$ cat src/rtl/key_schedule.sv
// DES key schedule: PC-1 on load, one rotate+PC-2 round key per clock into a 16-entry bank.
// Latency: 17 cycles accept-to-done, 1-cycle registered bank read; keys offered during RUN are dropped.
module key_schedule (
  input  logic        i_clk,
  input  logic        i_rst,
  input  logic        i_key_dv,
  input  logic [63:0] i_key,
  output logic        o_key_ready,
  output logic        o_busy,
  output logic        o_sched_done,
  output logic        o_keys_valid,
  input  logic [3:0]  i_rd_round,
  input  logic        i_decrypt,
  output logic [47:0] o_rd_key
);

  typedef enum logic [1:0] {IDLE, RUN, DONE} state_t;

  // Tables hold FIPS 1-based bit numbers, MSB-first
  localparam int PC1 [56] = '{
    57, 49, 41, 33, 25, 17,  9,
     1, 58, 50, 42, 34, 26, 18,
    10,  2, 59, 51, 43, 35, 27,
    19, 11,  3, 60, 52, 44, 36,
    63, 55, 47, 39, 31, 23, 15,
     7, 62, 54, 46, 38, 30, 22,
    14,  6, 61, 53, 45, 37, 29,
    21, 13,  5, 28, 20, 12,  4
  };

  localparam int PC2 [48] = '{
    14, 17, 11, 24,  1,  5,
     3, 28, 15,  6, 21, 10,
    23, 19, 12,  4, 26,  8,
    16,  7, 27, 20, 13,  2,
    41, 52, 31, 37, 47, 55,
    30, 40, 51, 45, 33, 48,
    44, 49, 39, 56, 34, 53,
    46, 42, 50, 36, 29, 32
  };

  function automatic logic [55:0] permute_pc1(input logic [63:0] key);
    logic [55:0] cd;
    logic [5:0]  src;
    cd = '0;
    for (int i = 0; i < 56; i++) begin
      src = 6'(64 - PC1[i]);
      cd  = {cd[54:0], key[src]};
    end
    return cd;
  endfunction

  function automatic logic [47:0] permute_pc2(input logic [55:0] cd);
    logic [47:0] k;
    logic [5:0]  src;
    k = '0;
    for (int i = 0; i < 48; i++) begin
      src = 6'(56 - PC2[i]);
      k   = {k[46:0], cd[src]};
    end
    return k;
  endfunction

  state_t      state_q, state_d;
  logic [4:0]  rnd_q;
  logic [27:0] c_q, d_q;
  logic [27:0] c_rot, d_rot;
  logic        rot_one;
  logic [47:0] round_key;
  logic [3:0]  wr_idx;
  logic [3:0]  rd_idx;
  logic        accept;
  logic        step;
  logic        keys_valid_q;
  logic [47:0] rd_key_q;
  logic [47:0] bank [16];

  always_ff @(posedge i_clk) begin
    if (i_rst) state_q <= IDLE;
    else       state_q <= state_d;
  end

  always_comb begin
    state_d      = state_q;
    accept       = 1'b0;
    step         = 1'b0;
    o_key_ready  = 1'b0;
    o_busy       = 1'b0;
    o_sched_done = 1'b0;
    unique case (state_q)
      IDLE: begin
        o_key_ready = 1'b1;
        if (i_key_dv) begin
          accept  = 1'b1;
          state_d = RUN;
        end
      end
      RUN: begin
        o_busy = 1'b1;
        step   = 1'b1;
        if (rnd_q == 5'd16) state_d = DONE;
      end
      DONE: begin
        o_key_ready  = 1'b1;
        o_sched_done = 1'b1;
        if (i_key_dv) begin
          accept  = 1'b1;
          state_d = RUN;
        end else begin
          state_d = IDLE;
        end
      end
      default: state_d = IDLE;
    endcase
  end

  // Rounds 1, 2, 9 and 16 shift by one; the rest by two (28 in total)
  assign rot_one   = (rnd_q == 5'd1) || (rnd_q == 5'd2) || (rnd_q == 5'd9) || (rnd_q == 5'd16);
  assign c_rot     = rot_one ? {c_q[26:0], c_q[27]} : {c_q[25:0], c_q[27:26]};
  assign d_rot     = rot_one ? {d_q[26:0], d_q[27]} : {d_q[25:0], d_q[27:26]};
  assign round_key = permute_pc2({c_rot, d_rot});
  assign wr_idx    = rnd_q[3:0] - 4'd1;
  assign rd_idx    = i_decrypt ? ~i_rd_round : i_rd_round;

  always_ff @(posedge i_clk) begin
    if (i_rst) begin
      rnd_q        <= '0;
      c_q          <= '0;
      d_q          <= '0;
      keys_valid_q <= 1'b0;
      rd_key_q     <= '0;
    end else begin
      rd_key_q <= bank[rd_idx];
      if (accept) begin
        {c_q, d_q}   <= permute_pc1(i_key);
        rnd_q        <= 5'd1;
        keys_valid_q <= 1'b0;
      end else if (step) begin
        c_q   <= c_rot;
        d_q   <= d_rot;
        rnd_q <= (rnd_q == 5'd16) ? 5'd0 : rnd_q + 5'd1;
      end else if (state_q == DONE) begin
        keys_valid_q <= 1'b1;
      end
    end
  end

  // Contents are qualified by o_keys_valid, so the bank needs no reset
  always_ff @(posedge i_clk) begin
    if (step) bank[wr_idx] <= round_key;
  end

  assign o_keys_valid = keys_valid_q;
  assign o_rd_key     = rd_key_q;

endmodule

$ cat config.mk
export PLATFORM = asap7
export DESIGN_NAME = key_schedule
export DESIGN_NICKNAME = d
export VERILOG_FILES = /design/src/rtl/key_schedule.sv
export SDC_FILE = /design/constraint.sdc
export NUM_CORES = 1
export LEC_CHECK = 0
export BUFFER_PORTS_ARGS = -buffer_cell BUFx2_ASAP7_75t_R
export CAP_MARGIN = 20
export CORE_MARGIN = 1
export CORE_UTILIZATION = 56
export CORNER = TC
export CTS_CLUSTER_SIZE = 40
export DETAILED_ROUTE_END_ITERATION = 10
export PLACE_DENSITY_LB_ADDON = 0.1
export SLEW_MARGIN = 20
export SYNTH_ARGS = -nofsm -noshare
export SYNTH_HDL_FRONTEND = slang
export SYNTH_SLANG_ARGS = --single-unit
export TNS_END_PERCENT = 20
$ cat constraint.sdc
# times in ps, capacitances in fF
create_clock -name i_clk -period 352 [get_ports i_clk]
set_input_delay 105.6 -clock i_clk [delete_from_list [all_inputs] [get_ports i_clk]]
set_output_delay 105.6 -clock i_clk [all_outputs]
set_load 1 [all_outputs]
; Word level (Yosys, flattened, before mapping)
; Memories as Yosys holds them, arrays and structs flattened. A register that Yosys moved wholly into a read port is not among the register bits.
; Cells that the tools add are included.
[op_classes]
add_sub_neg = 2
eq_ne = 8
muxes = 21
bitwise = 2
reduce_logical = 9
[ops]
columns = operator, count
row1 = two-way mux 28 bit, 6
row2 = two-way mux 1 bit, 10
row3 = case mux 2 bit (3 select lines), 1
row4 = "adder 5 x 1 -> 5 bit, second input constant", 1
row5 = "== test 5 x 1 -> 1 bit, second input constant", 1
row6 = "== test 5 x 2 -> 1 bit, second input constant", 1
row7 = "== test 5 x 4 -> 1 bit, second input constant", 1
row8 = "== test 5 bit, second input constant", 1
row9 = two-way mux 5 bit, 1
row10 = two-way mux 2 bit, 2
row11 = two-way mux 4 bit, 1
row12 = "!= test 2 bit, second input constant", 2
row13 = inverter 4 bit, 1
row14 = AND reduction 2 bit, 2
row15 = OR reduction 2 bit, 2
row16 = "subtractor 4 x 1 -> 4 bit, second input constant", 1
row17 = logical OR 1 bit, 3
row18 = "== test 2 x 1 -> 1 bit, second input constant", 1
row19 = "== test 2 bit, second input constant", 1
row20 = logical NOT 2 bit, 1
row21 = nonzero test 2 bit, 1
row22 = inverter 1 bit, 1
[totals]
register_bits = 64
mem_bits_rw = 768
in_bits = 72
output_inout_bits = 52
elab_cells = 49
mem_count = 1
[mem_list]
columns = name, depth, word_bits, rd, rd_ports_with_merged_regs, wr, line_no
row1 = bank, 16, 48, 1, 1, 1, 76  ; logic [47:0] bank [16];

; Logic depth before layout (Yosys ltp)
; Gate-level depths: netlist (run 1).
[depth]
word_depth = 7
ltp_mapped = 9
ltp_nobuf = 6

; Worst setup path after synthesis (run 1)
; No wires, ideal clock.
[synth_path]
path_type = input-to-reg
startpoint = input i_decrypt
endpoint = register rd_key_q[28] (netlist: o_rd_key[28]) (read register of bank)
arrival_ps = 328.3
required_ps = 331.6
path_slack_ps = 3.2
cell_stages = 9
n_path_buf = 4
cell_sequence = BUFx4f > BUFx3 > OR3x1 > OA21x2 > BUFx3 > BUFx3 > OAI21x1 > OA33x2 > AO32x1
[synth_via]
elab_chain_len = 1
[synth_rtl]
columns = element, line_no
row1 = from (decl), 13  ; input logic i_decrypt,
row2 = two-way mux 4 bit, 123  ; assign rd_idx = i_decrypt ? ~i_rd_round : i_rd_round;
row3 = to (decl), 75  ; logic [47:0] rd_key_q;
; No other way between the ends.
; A chain may end at the register's enable or synchronous reset.

; Worst setup path after layout (run 1)
[layout_path]
startpoint = register state_q[0]
endpoint = memory bank[6][12]
[layout_via]
elab_chain_len = 4
[layout_rtl]
columns = element, line_no
row1 = from (decl), 64  ; state_t state_q, state_d;
row2 = from (signal assigned), 80  ; else state_q <= state_d;
row3 = == test 2 x 1 -> 1 bit, 90  ; unique case (state_q)
row4 = two-way mux 1 bit, 90
row5 = two-way mux 1 bit, 150  ; if (step) bank[wr_idx] <= round_key;
row6 = two-way mux 1 bit (implied by the code), 150
row7 = to (decl), 76
; No other way between the ends.

==> out/qor.yml, run 1 <==
timing:
  skew_ps: 13.2
  layout_setup_ws_ps: -26.2
  number_of_setup_violations_in_the_final_report: 29
  layout_worst_path_cycle_share_pct: 107
  timing_hold_violations_final: 0
  worst_slew_pin_slew_ps: 182
  maxClockFrequency_mhz: 2640
  final_min_period_ps: 378
  relSlewSlack_pct: 43.1
  rsz0062_at_grt: "yes"
  finalMaxSlewViolations: 0
global_routing:
  grt_pass1_vias: 37114
  grt_first_pass_wirelength_mm: 21.9
  grt_usage_pct: 14.7
  gr-total-overflow: 0
  maximum_number_of_pins_on_one_net_before_global_route_repair: 65
place:
  cell_count_after_placement: 5081
  hpwlAfterDp_mm: 9.64
  dp_slack_ps: -22.8
  placer_s_final_routability_congestion_estimate: 0.588
  portBuffers: 115
worst_setup_path:
  worstPathCellList: "BUFx6f -> BUFx3 -> BUFx3 -> OR5x1 -> NOR2x1 -> BUFx24 -> NOR2x1 -> AO21x1"
  critPathMaxStageDelay_ps: 66
  timing.reg2reg.worst_path_depth: 8
  crit_path_max_fanout: 56
  critical_path.endpoint_type: "flip-flop"
  critical_path_startpoint_category: "flip-flop"
  worstPathRequired_ps: 446
  timing.critical_path.slowest_stage_cell: "DFFHQNx2_ASAP7_75t_R"
  cp.arrival_ps: 472
  crit_path_class: "reg -> reg"
synthesis:
  syn-mean-instance-area_sq_um: 0.123
  synth_top_cell_by_area: "DFFHQNx1_ASAP7_75t_R"
  yosysUniqueCellTypes: 35
  netlist_top_cells_area: "DFFHQNx1_ASAP7_75t_R, AO21x1_ASAP7_75t_R, NOR2x1_ASAP7_75t_R, OA21x2_ASAP7_75t_R, BUFx2_ASAP7_75t_R"
  seq_total_area_yosys_pct: 42.7
  yosysTopAreaCellShare_pct: 42.7
  yosys_most_used_dff: "DFFHQNx1_ASAP7_75t_R"
  synth.top_cells.by_count: "DFFHQNx1_ASAP7_75t_R, AO21x1_ASAP7_75t_R, INVx1_ASAP7_75t_R, NOR2x1_ASAP7_75t_R, OA21x2_ASAP7_75t_R"
  ys_warn_count: 1
  synth-async-reset-ratio_pct: 0
  synth_most_common_cell: "DFFHQNx1_ASAP7_75t_R"
  syn-cell-area_sq_um: 601
  ys_ff_latch: 880
  synthesis.nets: 4951
  syn-instance-count: 4879
final_layout:
  n_antenna_cell: 0
  layout.nets: 4914
  areaGrowthSynthToFinish_pct: 5.98
  num-fill-cells: 5694
  post_route_cells_drive_above_1_share_pct: 25.7
  final_util_pct: 60.1
  multi_input_logic_area_sq_um: 280
  regArea_sq_um: 257
  layoutNonFillerInstCount: 5180
die:
  area_of_the_core_region_sq_um: 1060
  boundaryPins: 124
  floorplan.initialDensity_pct: 56.7
  die_area_sq_um: 1210
  chip_height_microns: 34.7
  die-width_microns: 34.7
  core.rowCount: 120
detailed_routing:
  detailed_routing_iterations_pass_1: 4
  via_count: 43223
  drt-wirelength-per-cell_microns: 2.92
  routedLengthm2_mm: 5.67
  wl_m3_mm: 7.10
  postRouteWirelength_mm: 15.1
  ant_nets: 0
  remaining_drc_errors: 0
  routed_via_density: 8.34
  dr.first_iter.drc_count: 1173
  detailroute.wirelength.m4_mm: 1.96
run_status:
  failed_checks: "setup timing"
  status: "finished, violations left"
job:
  drv.max_cap_violation_count: 0
clock_network:
  worst_setup_hold_path_clk_slew_ps: 20
  clock_sinks: 880
  cts_tree: "done"
  cts_made_buffers: 48
  clockBufferDepth: 3
  cts.root.buffer_cell: "BUFx8_ASAP7_75t_R"
  ctsHtreeMaxLevel: 2
  post_cts_hold_buffer_count: 0
  clkLatencyLatePin_ps: 109
hold_path:
  hold_depth: 2
  min-delay-path-class: "in -> reg"
power:
  worst_ir_drop_vdd_uv: 7660
  power_mw: 7.67
  total_leakage_power_nw: 610
  power_density_nw_per_um2: 12100
==> where the power goes <==
group	leakage, nW	internal [mW]	switching [mW]
logic	387	0.849	0.846
clock network	31.0	1.17	1.06
registers	192	3.52	0.230
==> routing by layer <==
| layer | track usage, % | vias up | part of all wire [%] |
|---|---|---|---|
| M1 | - | 16298 | - |
| M2 | 36.1 | 23670 | 37 |
| M3 | 29.2 | 2977 | 47 |
| M4 | 3.91 | 270 | 13 |
| M5 | 2.51 | 6 | 2.4 |
| M6 | 0.0872 | 2 | 0.086 |
| M7 | 0.0695 | - | 0.020 |
==> sequential cells by signal, indices dropped and copies added, names as in the netlist <==
name / count
c_q: 28
d_q: 28
o_rd_key: 48
o_keys_valid: 1
rnd_q: 5
bank: 768
state_q: 2
==> what timing repair did <==
action                                 CTS  global route
setup endpoints to repair                2            45
endpoints found under the hold margin    0             0
setup buffers                            8             5
gates resized for setup                 12            12
pin swaps                                1             2
==> cell type report <==
cell class	instances	area share, %
Sequential cell	880	40.3
Clock inverter	9	0.147
Tap cell	301	1.38
Timing Repair Buffer	383	6.60
Multi-Input combinational cell	2886	44.0
Clock buffer	78	3.08
Inverter	643	4.45
==> cells in the final DEF (no fill, tap or decap), drive strengths merged, types with 17 or more instances in the layout <==
| cell type | n |
|---|---|
| DFFHQN | 880 |
| AO21 | 721 |
| INV | 651 |
| NOR2 | 583 |
| OA21 | 482 |
| BUF | 461 |
| NAND2 | 298 |
| OA211 | 196 |
| AND4 | 140 |
| OR4 | 102 |
| AO32 | 90 |
| OR3 | 50 |
| OAI21 | 49 |
| OA33 | 47 |
| AO22 | 42 |
| AND3 | 28 |
| AND2 | 17 |
==> worst paths after layout <==
check,startpoint,end,slack [ps]
worst max-delay path,state_q[0]$_SDFFE_PP0P_,bank[6][12]$_DFFE_PP_,-26
worst min-delay path,i_key[23],c_q[25]$_SDFFE_PP0P_,33
worst max register to register,state_q[0]$_SDFFE_PP0P_,bank[6][12]$_DFFE_PP_,-26
worst min register to register,c_q[8]$_SDFFE_PP0P_,c_q[10]$_SDFFE_PP0P_,62
==> stage by stage <==
stage,hold WS (ps),TNS [ps],area (sq um)
2_1_floorplan,63.6,0,601
3_3_place_gp,65.0,-905,614
3_5_place_dp,65.2,-900,614
4_1_cts,24.3,-8.75,636
5_1_grt,24.5,-255,636
6_report,33.1,-475,636
==> critical path, delay by kind of cell (launching register included) <==
kind            cells  cell delay [ps]
simple gates        3              122
buf+inv             4               99
flops               1               66
compound gates      1               27
==> kinds of logic after synthesis <==
| family | synth area share, % |
|---|---|
| compound gates | 27.9 |
| simple gates | 18.4 |
| flops | 42.7 |
| buf+inv | 10.7 |
| xor+xnor | 0.218 |
(Power assumes the default switching activity.)
==> run 2, diff against run 1 <==
- BUFFER_PORTS_ARGS: -buffer_cell BUFx2_ASAP7_75t_R -> -buffer_cell BUFx4_ASAP7_75t_R
- CORE_UTILIZATION: 56 -> 45
- clock period: 352 -> 450 ps (I/O delays scaled with it)
==> out/qor.yml, run 2 (synthesis results as in run 1) <==
run_status:
  status: "finished clean"
clock_network:
  post_cts_hold_buffer_count: 0
  clock_sinks: 880
  clockBufferDepth: 3
  postCtsSetupRepairBufs: 0
  ctsHtreeMaxLevel: 2
  cts_made_buffers: 49
  post_cts_resized: 1
  cts.root.buffer_cell: "BUFx8_ASAP7_75t_R"
  clkLatencyLatePin_ps: 108
  worst_setup_hold_path_clk_slew_ps: 18
  cts_tree: "done"
timing:
  relSlewSlack_pct: 37.4
  final_min_period_ps: 425
  maxClockFrequency_mhz: 2350
  layout_worst_path_cycle_share_pct: 94.5
  worst_slew_pin_slew_ps: 200
  skew_ps: 12.2
  finalMaxSlewViolations: 0
  rsz0062_at_grt: "no"
  timing_hold_violations_final: 0
  number_of_setup_violations_in_the_final_report: 0
  fin_setup_tns_ps: 0
  layout_setup_ws_ps: 24.8
  hold-worst-slack_ps: 64.2
worst_setup_path:
  crit_path_class: "reg -> reg"
  worstPathRequired_ps: 536
  critical_path.endpoint_type: "flip-flop"
  crit_path_max_fanout: 28
  cp.arrival_ps: 511
  critical_path_startpoint_category: "flip-flop"
hold_path:
  min-delay-path-class: "reg -> reg"
die:
  core.rowCount: 135
  chip_height_microns: 38.5
  die_area_sq_um: 1480
  die-width_microns: 38.5
  area_of_the_core_region_sq_um: 1330
  floorplan.initialDensity_pct: 45.1
  boundaryPins: 124
global_routing:
  grt_usage_pct: 12.6
  gr-total-overflow: 0
  maximum_number_of_pins_on_one_net_before_global_route_repair: 82
  grt_pass1_vias: 36265
  grt_first_pass_wirelength_mm: 22.9
final_layout:
  layout_common_cells: "DFFHQNx1_ASAP7_75t_R, AO21x1_ASAP7_75t_R, INVx1_ASAP7_75t_R, NOR2x1_ASAP7_75t_R, OA21x2_ASAP7_75t_R"
  layout.nets: 4789
  areaGrowthSynthToFinish_pct: 4.07
  final_util_pct: 47.0
  largest_register_ffs: 768
  num-fill-cells: 6957
  registers.top_by_ff_count: "bank"
  n_antenna_cell: 0
  layoutNonFillerInstCount: 5090
  post_route_cells_drive_above_1_share_pct: 23.6
  final_area_sq_um: 625
  layout_commonest_cell: "DFFHQNx1_ASAP7_75t_R"
place:
  placed_area_sq_um: 604
  dp_slack_ps: 14.0
  placer_s_final_routability_congestion_estimate: 0.565
  hpwlAfterDp_mm: 9.44
  cell_count_after_placement: 5004
  portBuffers: 115
detailed_routing:
  ant_nets: 0
  via_count: 43226
  routed_via_density: 8.49
  drt-wirelength-per-cell_microns: 3.17
  detailed_routing_iterations_pass_1: 6
  remaining_drc_errors: 0
  postRouteWirelength_mm: 16.1
  dr.first_iter.drc_count: 1044
power:
  worst_ir_drop_vdd_uv: 3840
  power_mw: 6.03
  total_leakage_power_nw: 585
  power_density_nw_per_um2: 9650
job:
  drv.max_cap_violation_count: 0
-- run 2: changes by cell type in the layout (fill, tap and decap cells not counted), moves of 2 or more --
cell / delta
BUFx6f_ASAP7_75t_R: -57
BUFx10_ASAP7_75t_R: -2
NOR2x1_ASAP7_75t_R: +3
BUFx3_ASAP7_75t_R: -66
BUFx4_ASAP7_75t_R: +115
INVx3_ASAP7_75t_R: -3
INVx1_ASAP7_75t_R: +2
NOR2x2_ASAP7_75t_R: -3
BUFx2_ASAP7_75t_R: -111
AND2x4_ASAP7_75t_R: -2
AND2x2_ASAP7_75t_R: +2
-- run 2: where the power goes --
group          leakage, nW  switching, mW  internal [mW]  total, mW
Combinational          361          0.659          0.643       1.30
Clock                 32.4          0.826          0.968       1.79
Sequential             192          0.177           2.76       2.94
-- run 2: path summary, 6_finish.rpt --
| kind | startpoint | to | slack, ps | cells past startpoint |
|---|---|---|---|---|
| worst max-delay path | rnd_q[1]$_SDFFE_PP0P_ | bank[8][26]$_DFFE_PP_ | 25 | 6 |
| worst min-delay path | c_q[4]$_SDFFE_PP0P_ | c_q[6]$_SDFFE_PP0P_ | 64 | 2 |
| worst min register to register | c_q[4]$_SDFFE_PP0P_ | c_q[6]$_SDFFE_PP0P_ | 64 | 2 |
| worst max register to register | rnd_q[1]$_SDFFE_PP0P_ | bank[8][26]$_DFFE_PP_ | 25 | 6 |
-- run 2: routing by layer --
layer  track usage (%)  vias to the layer above  wire length, microns
M6                   0                        0                     0
M5                1.58                        0                   285
M1                   -                    16047                     -
M4                2.61                      234                  1420
M3                25.5                     2435                  7600
M2                31.5                    24510                  6810
M7                   0                        -                     0
-- run 2: worst max-delay path, stage by stage, from the launching register on --
cell and delay, ps:
DFFHQNx1_ASAP7_75t_R 80, XOR2x2_ASAP7_75t_R 47, AO22x2_ASAP7_75t_R 27, NAND2x1_ASAP7_75t_R 13, BUFx3_ASAP7_75t_R 30, AOI21x1_ASAP7_75t_R 103, OA21x2_ASAP7_75t_R 49
-- run 2: final cells by class --
cell class | count | area [sq um] | area share [%]
clock buffers | 81 | 20.8 | 3.33
clock inverters | 5 | 0.365 | 0.0583
inverters | 643 | 28.2 | 4.52
multi-input cells | 2886 | 280 | 44.8
flip-flops and latches | 880 | 257 | 41.1
well taps | 338 | 9.86 | 1.58
repair buffers | 257 | 29.3 | 4.69
==> run 3, diff against run 2 <==
- BUFFER_PORTS_ARGS: -buffer_cell BUFx4_ASAP7_75t_R -> unset
- CORE_MARGIN: 1 -> 1.5
- DONT_BUFFER_PORTS: unset -> 1
- GPL_ROUTABILITY_DRIVEN: unset -> 0
==> out/qor.yml, run 3 (synthesis results as in run 1) <==
timing:
  timing_hold_violations_final: 0
  final_min_period_ps: 428
  worst_slew_pin_slew_ps: 205
  fin_setup_tns_ps: 0
  relSlewSlack_pct: 36.0
  number_of_setup_violations_in_the_final_report: 0
  skew_ps: 11.9
  maxClockFrequency_mhz: 2340
  finalMaxSlewViolations: 0
  rsz0062_at_grt: "no"
  layout_worst_path_cycle_share_pct: 95.1
final_layout:
  n_antenna_cell: 0
  num-fill-cells: 6830
  largest_register_ffs: 768
  areaGrowthSynthToFinish_pct: 2.09
  layout_commonest_cell: "DFFHQNx1_ASAP7_75t_R"
  layout.nets: 4676
  post_route_cells_drive_above_1_share_pct: 21.8
  layout_common_cells: "DFFHQNx1_ASAP7_75t_R, AO21x1_ASAP7_75t_R, INVx1_ASAP7_75t_R, NOR2x1_ASAP7_75t_R, OA21x2_ASAP7_75t_R"
  registers.top_by_ff_count: "bank"
global_routing:
  grt_first_pass_wirelength_mm: 22.5
  grt_pass1_vias: 35281
  maximum_number_of_pins_on_one_net_before_global_route_repair: 78
  gr-total-overflow: 0
  grt_usage_pct: 11.7
die:
  core.rowCount: 134
  die_area_sq_um: 1560
  die-width_microns: 39.5
  chip_height_microns: 39.5
  area_of_the_core_region_sq_um: 1320
  boundaryPins: 124
  floorplan.initialDensity_pct: 45.5
clock_network:
  post_cts_resized: 0
  clock_sinks: 880
  postCtsSetupRepairBufs: 0
  post_cts_hold_buffer_count: 0
  clockBufferDepth: 3
  ctsHtreeMaxLevel: 2
  worst_setup_hold_path_clk_slew_ps: 18
  clkLatencyLatePin_ps: 108
  cts_made_buffers: 50
  cts.root.buffer_cell: "BUFx8_ASAP7_75t_R"
  cts_tree: "done"
worst_setup_path:
  critical_path_startpoint_category: "flip-flop"
  worstPathCellList: "BUFx3 -> NAND2x1 -> AND2x2 -> AO32x1 -> AO22x1"
  critical_path.endpoint_type: "flip-flop"
  setup.reg_to_reg.worst_slack_ps: 22
  worstPathBufferInverterCount: 1
  crit_path_max_fanout: 49
  worstPathRequired_ps: 537
  timing.critical_path.slowest_stage_cell: "AND2x2_ASAP7_75t_R"
  critPathMaxStageDelay_ps: 100
  cpLargestDelayFamily: "simple AND/OR/NAND/NOR gates"
  cp.arrival_ps: 515
  crit_path_class: "reg -> reg"
detailed_routing:
  postRouteWirelength_mm: 15.9
  remaining_drc_errors: 0
  routed_via_density: 8.47
  dr.first_iter.drc_count: 984
  drt-wirelength-per-cell_microns: 3.19
  via_count: 42190
  ant_nets: 0
  detailed_routing_iterations_pass_1: 4
power:
  power_density_nw_per_um2: 9740
  worst_ir_drop_vdd_uv: 4430
  total_leakage_power_nw: 569
  power_mw: 5.97
run_status:
  status: "finished clean"
job:
  drv.max_cap_violation_count: 0
place:
  portBuffers: 0
  hpwlAfterDp_mm: 9.53
hold_path:
  min-delay-path-class: "in -> reg"
[run 3: worst register-to-register path: cells and delay by family (launching register included)]
family	cells	stage delay [ps]
compound gates	2	97
buf+inv	1	64
simple gates	2	185
flops	1	61
[run 3: area by class of cell]
type | instances | area, sq um | area share (%)
inverters | 643 | 28.2 | 4.60
well taps | 336 | 9.80 | 1.60
multi-input cells | 2886 | 280 | 45.6
clock buffers | 79 | 20.3 | 3.30
flip-flops and latches | 880 | 257 | 41.9
repair buffers | 143 | 16.6 | 2.71
clock inverters | 14 | 1.81 | 0.295
[run 3: worst paths after layout]
check / from / endpoint / cells past startpoint
hold reg to reg: bank[4][18]$_DFFE_PP_ / bank[4][18]$_DFFE_PP_ / 2
hold / removal: i_rst / rnd_q[3]$_SDFFE_PP0P_ / 2
setup reg to reg: state_q[0]$_SDFFE_PP0P_ / c_q[26]$_SDFFE_PP0P_ / 5
setup / recovery: state_q[0]$_SDFFE_PP0P_ / c_q[26]$_SDFFE_PP0P_ / 5
[run 3: layer usage]
layer / vias to the layer above / GRT usage [%] / routed length (microns)
M1: 15829 / - / -
M2: 23900 / 29.0 / 6640
M3: 2246 / 23.5 / 7480
M4: 215 / 2.54 / 1370
M5: 0 / 1.92 / 392
M6: 0 / 0 / 0
M7: - / 0 / 0
[run 3: power breakdown]
group          leakage (nW)  internal [mW]  switching, mW
clock network          32.9          0.951          0.860
logic                   345          0.597          0.632
registers               192           2.76          0.177
[run 3: metrics by stage]
step	cells	instance area, sq um	hold slack [ps]	util, %	worst slack (ps)
after floorplan	4879	601	63.6	-	71.8
after global placement	4888	591	65.3	44.8	33.6
after detailed placement	4888	591	65.2	44.8	35.1
after CTS	4981	613	23.7	46.4	19.6
after global routing	4981	613	23.8	46.4	12.6
final	4981	613	37.4	46.4	21.8
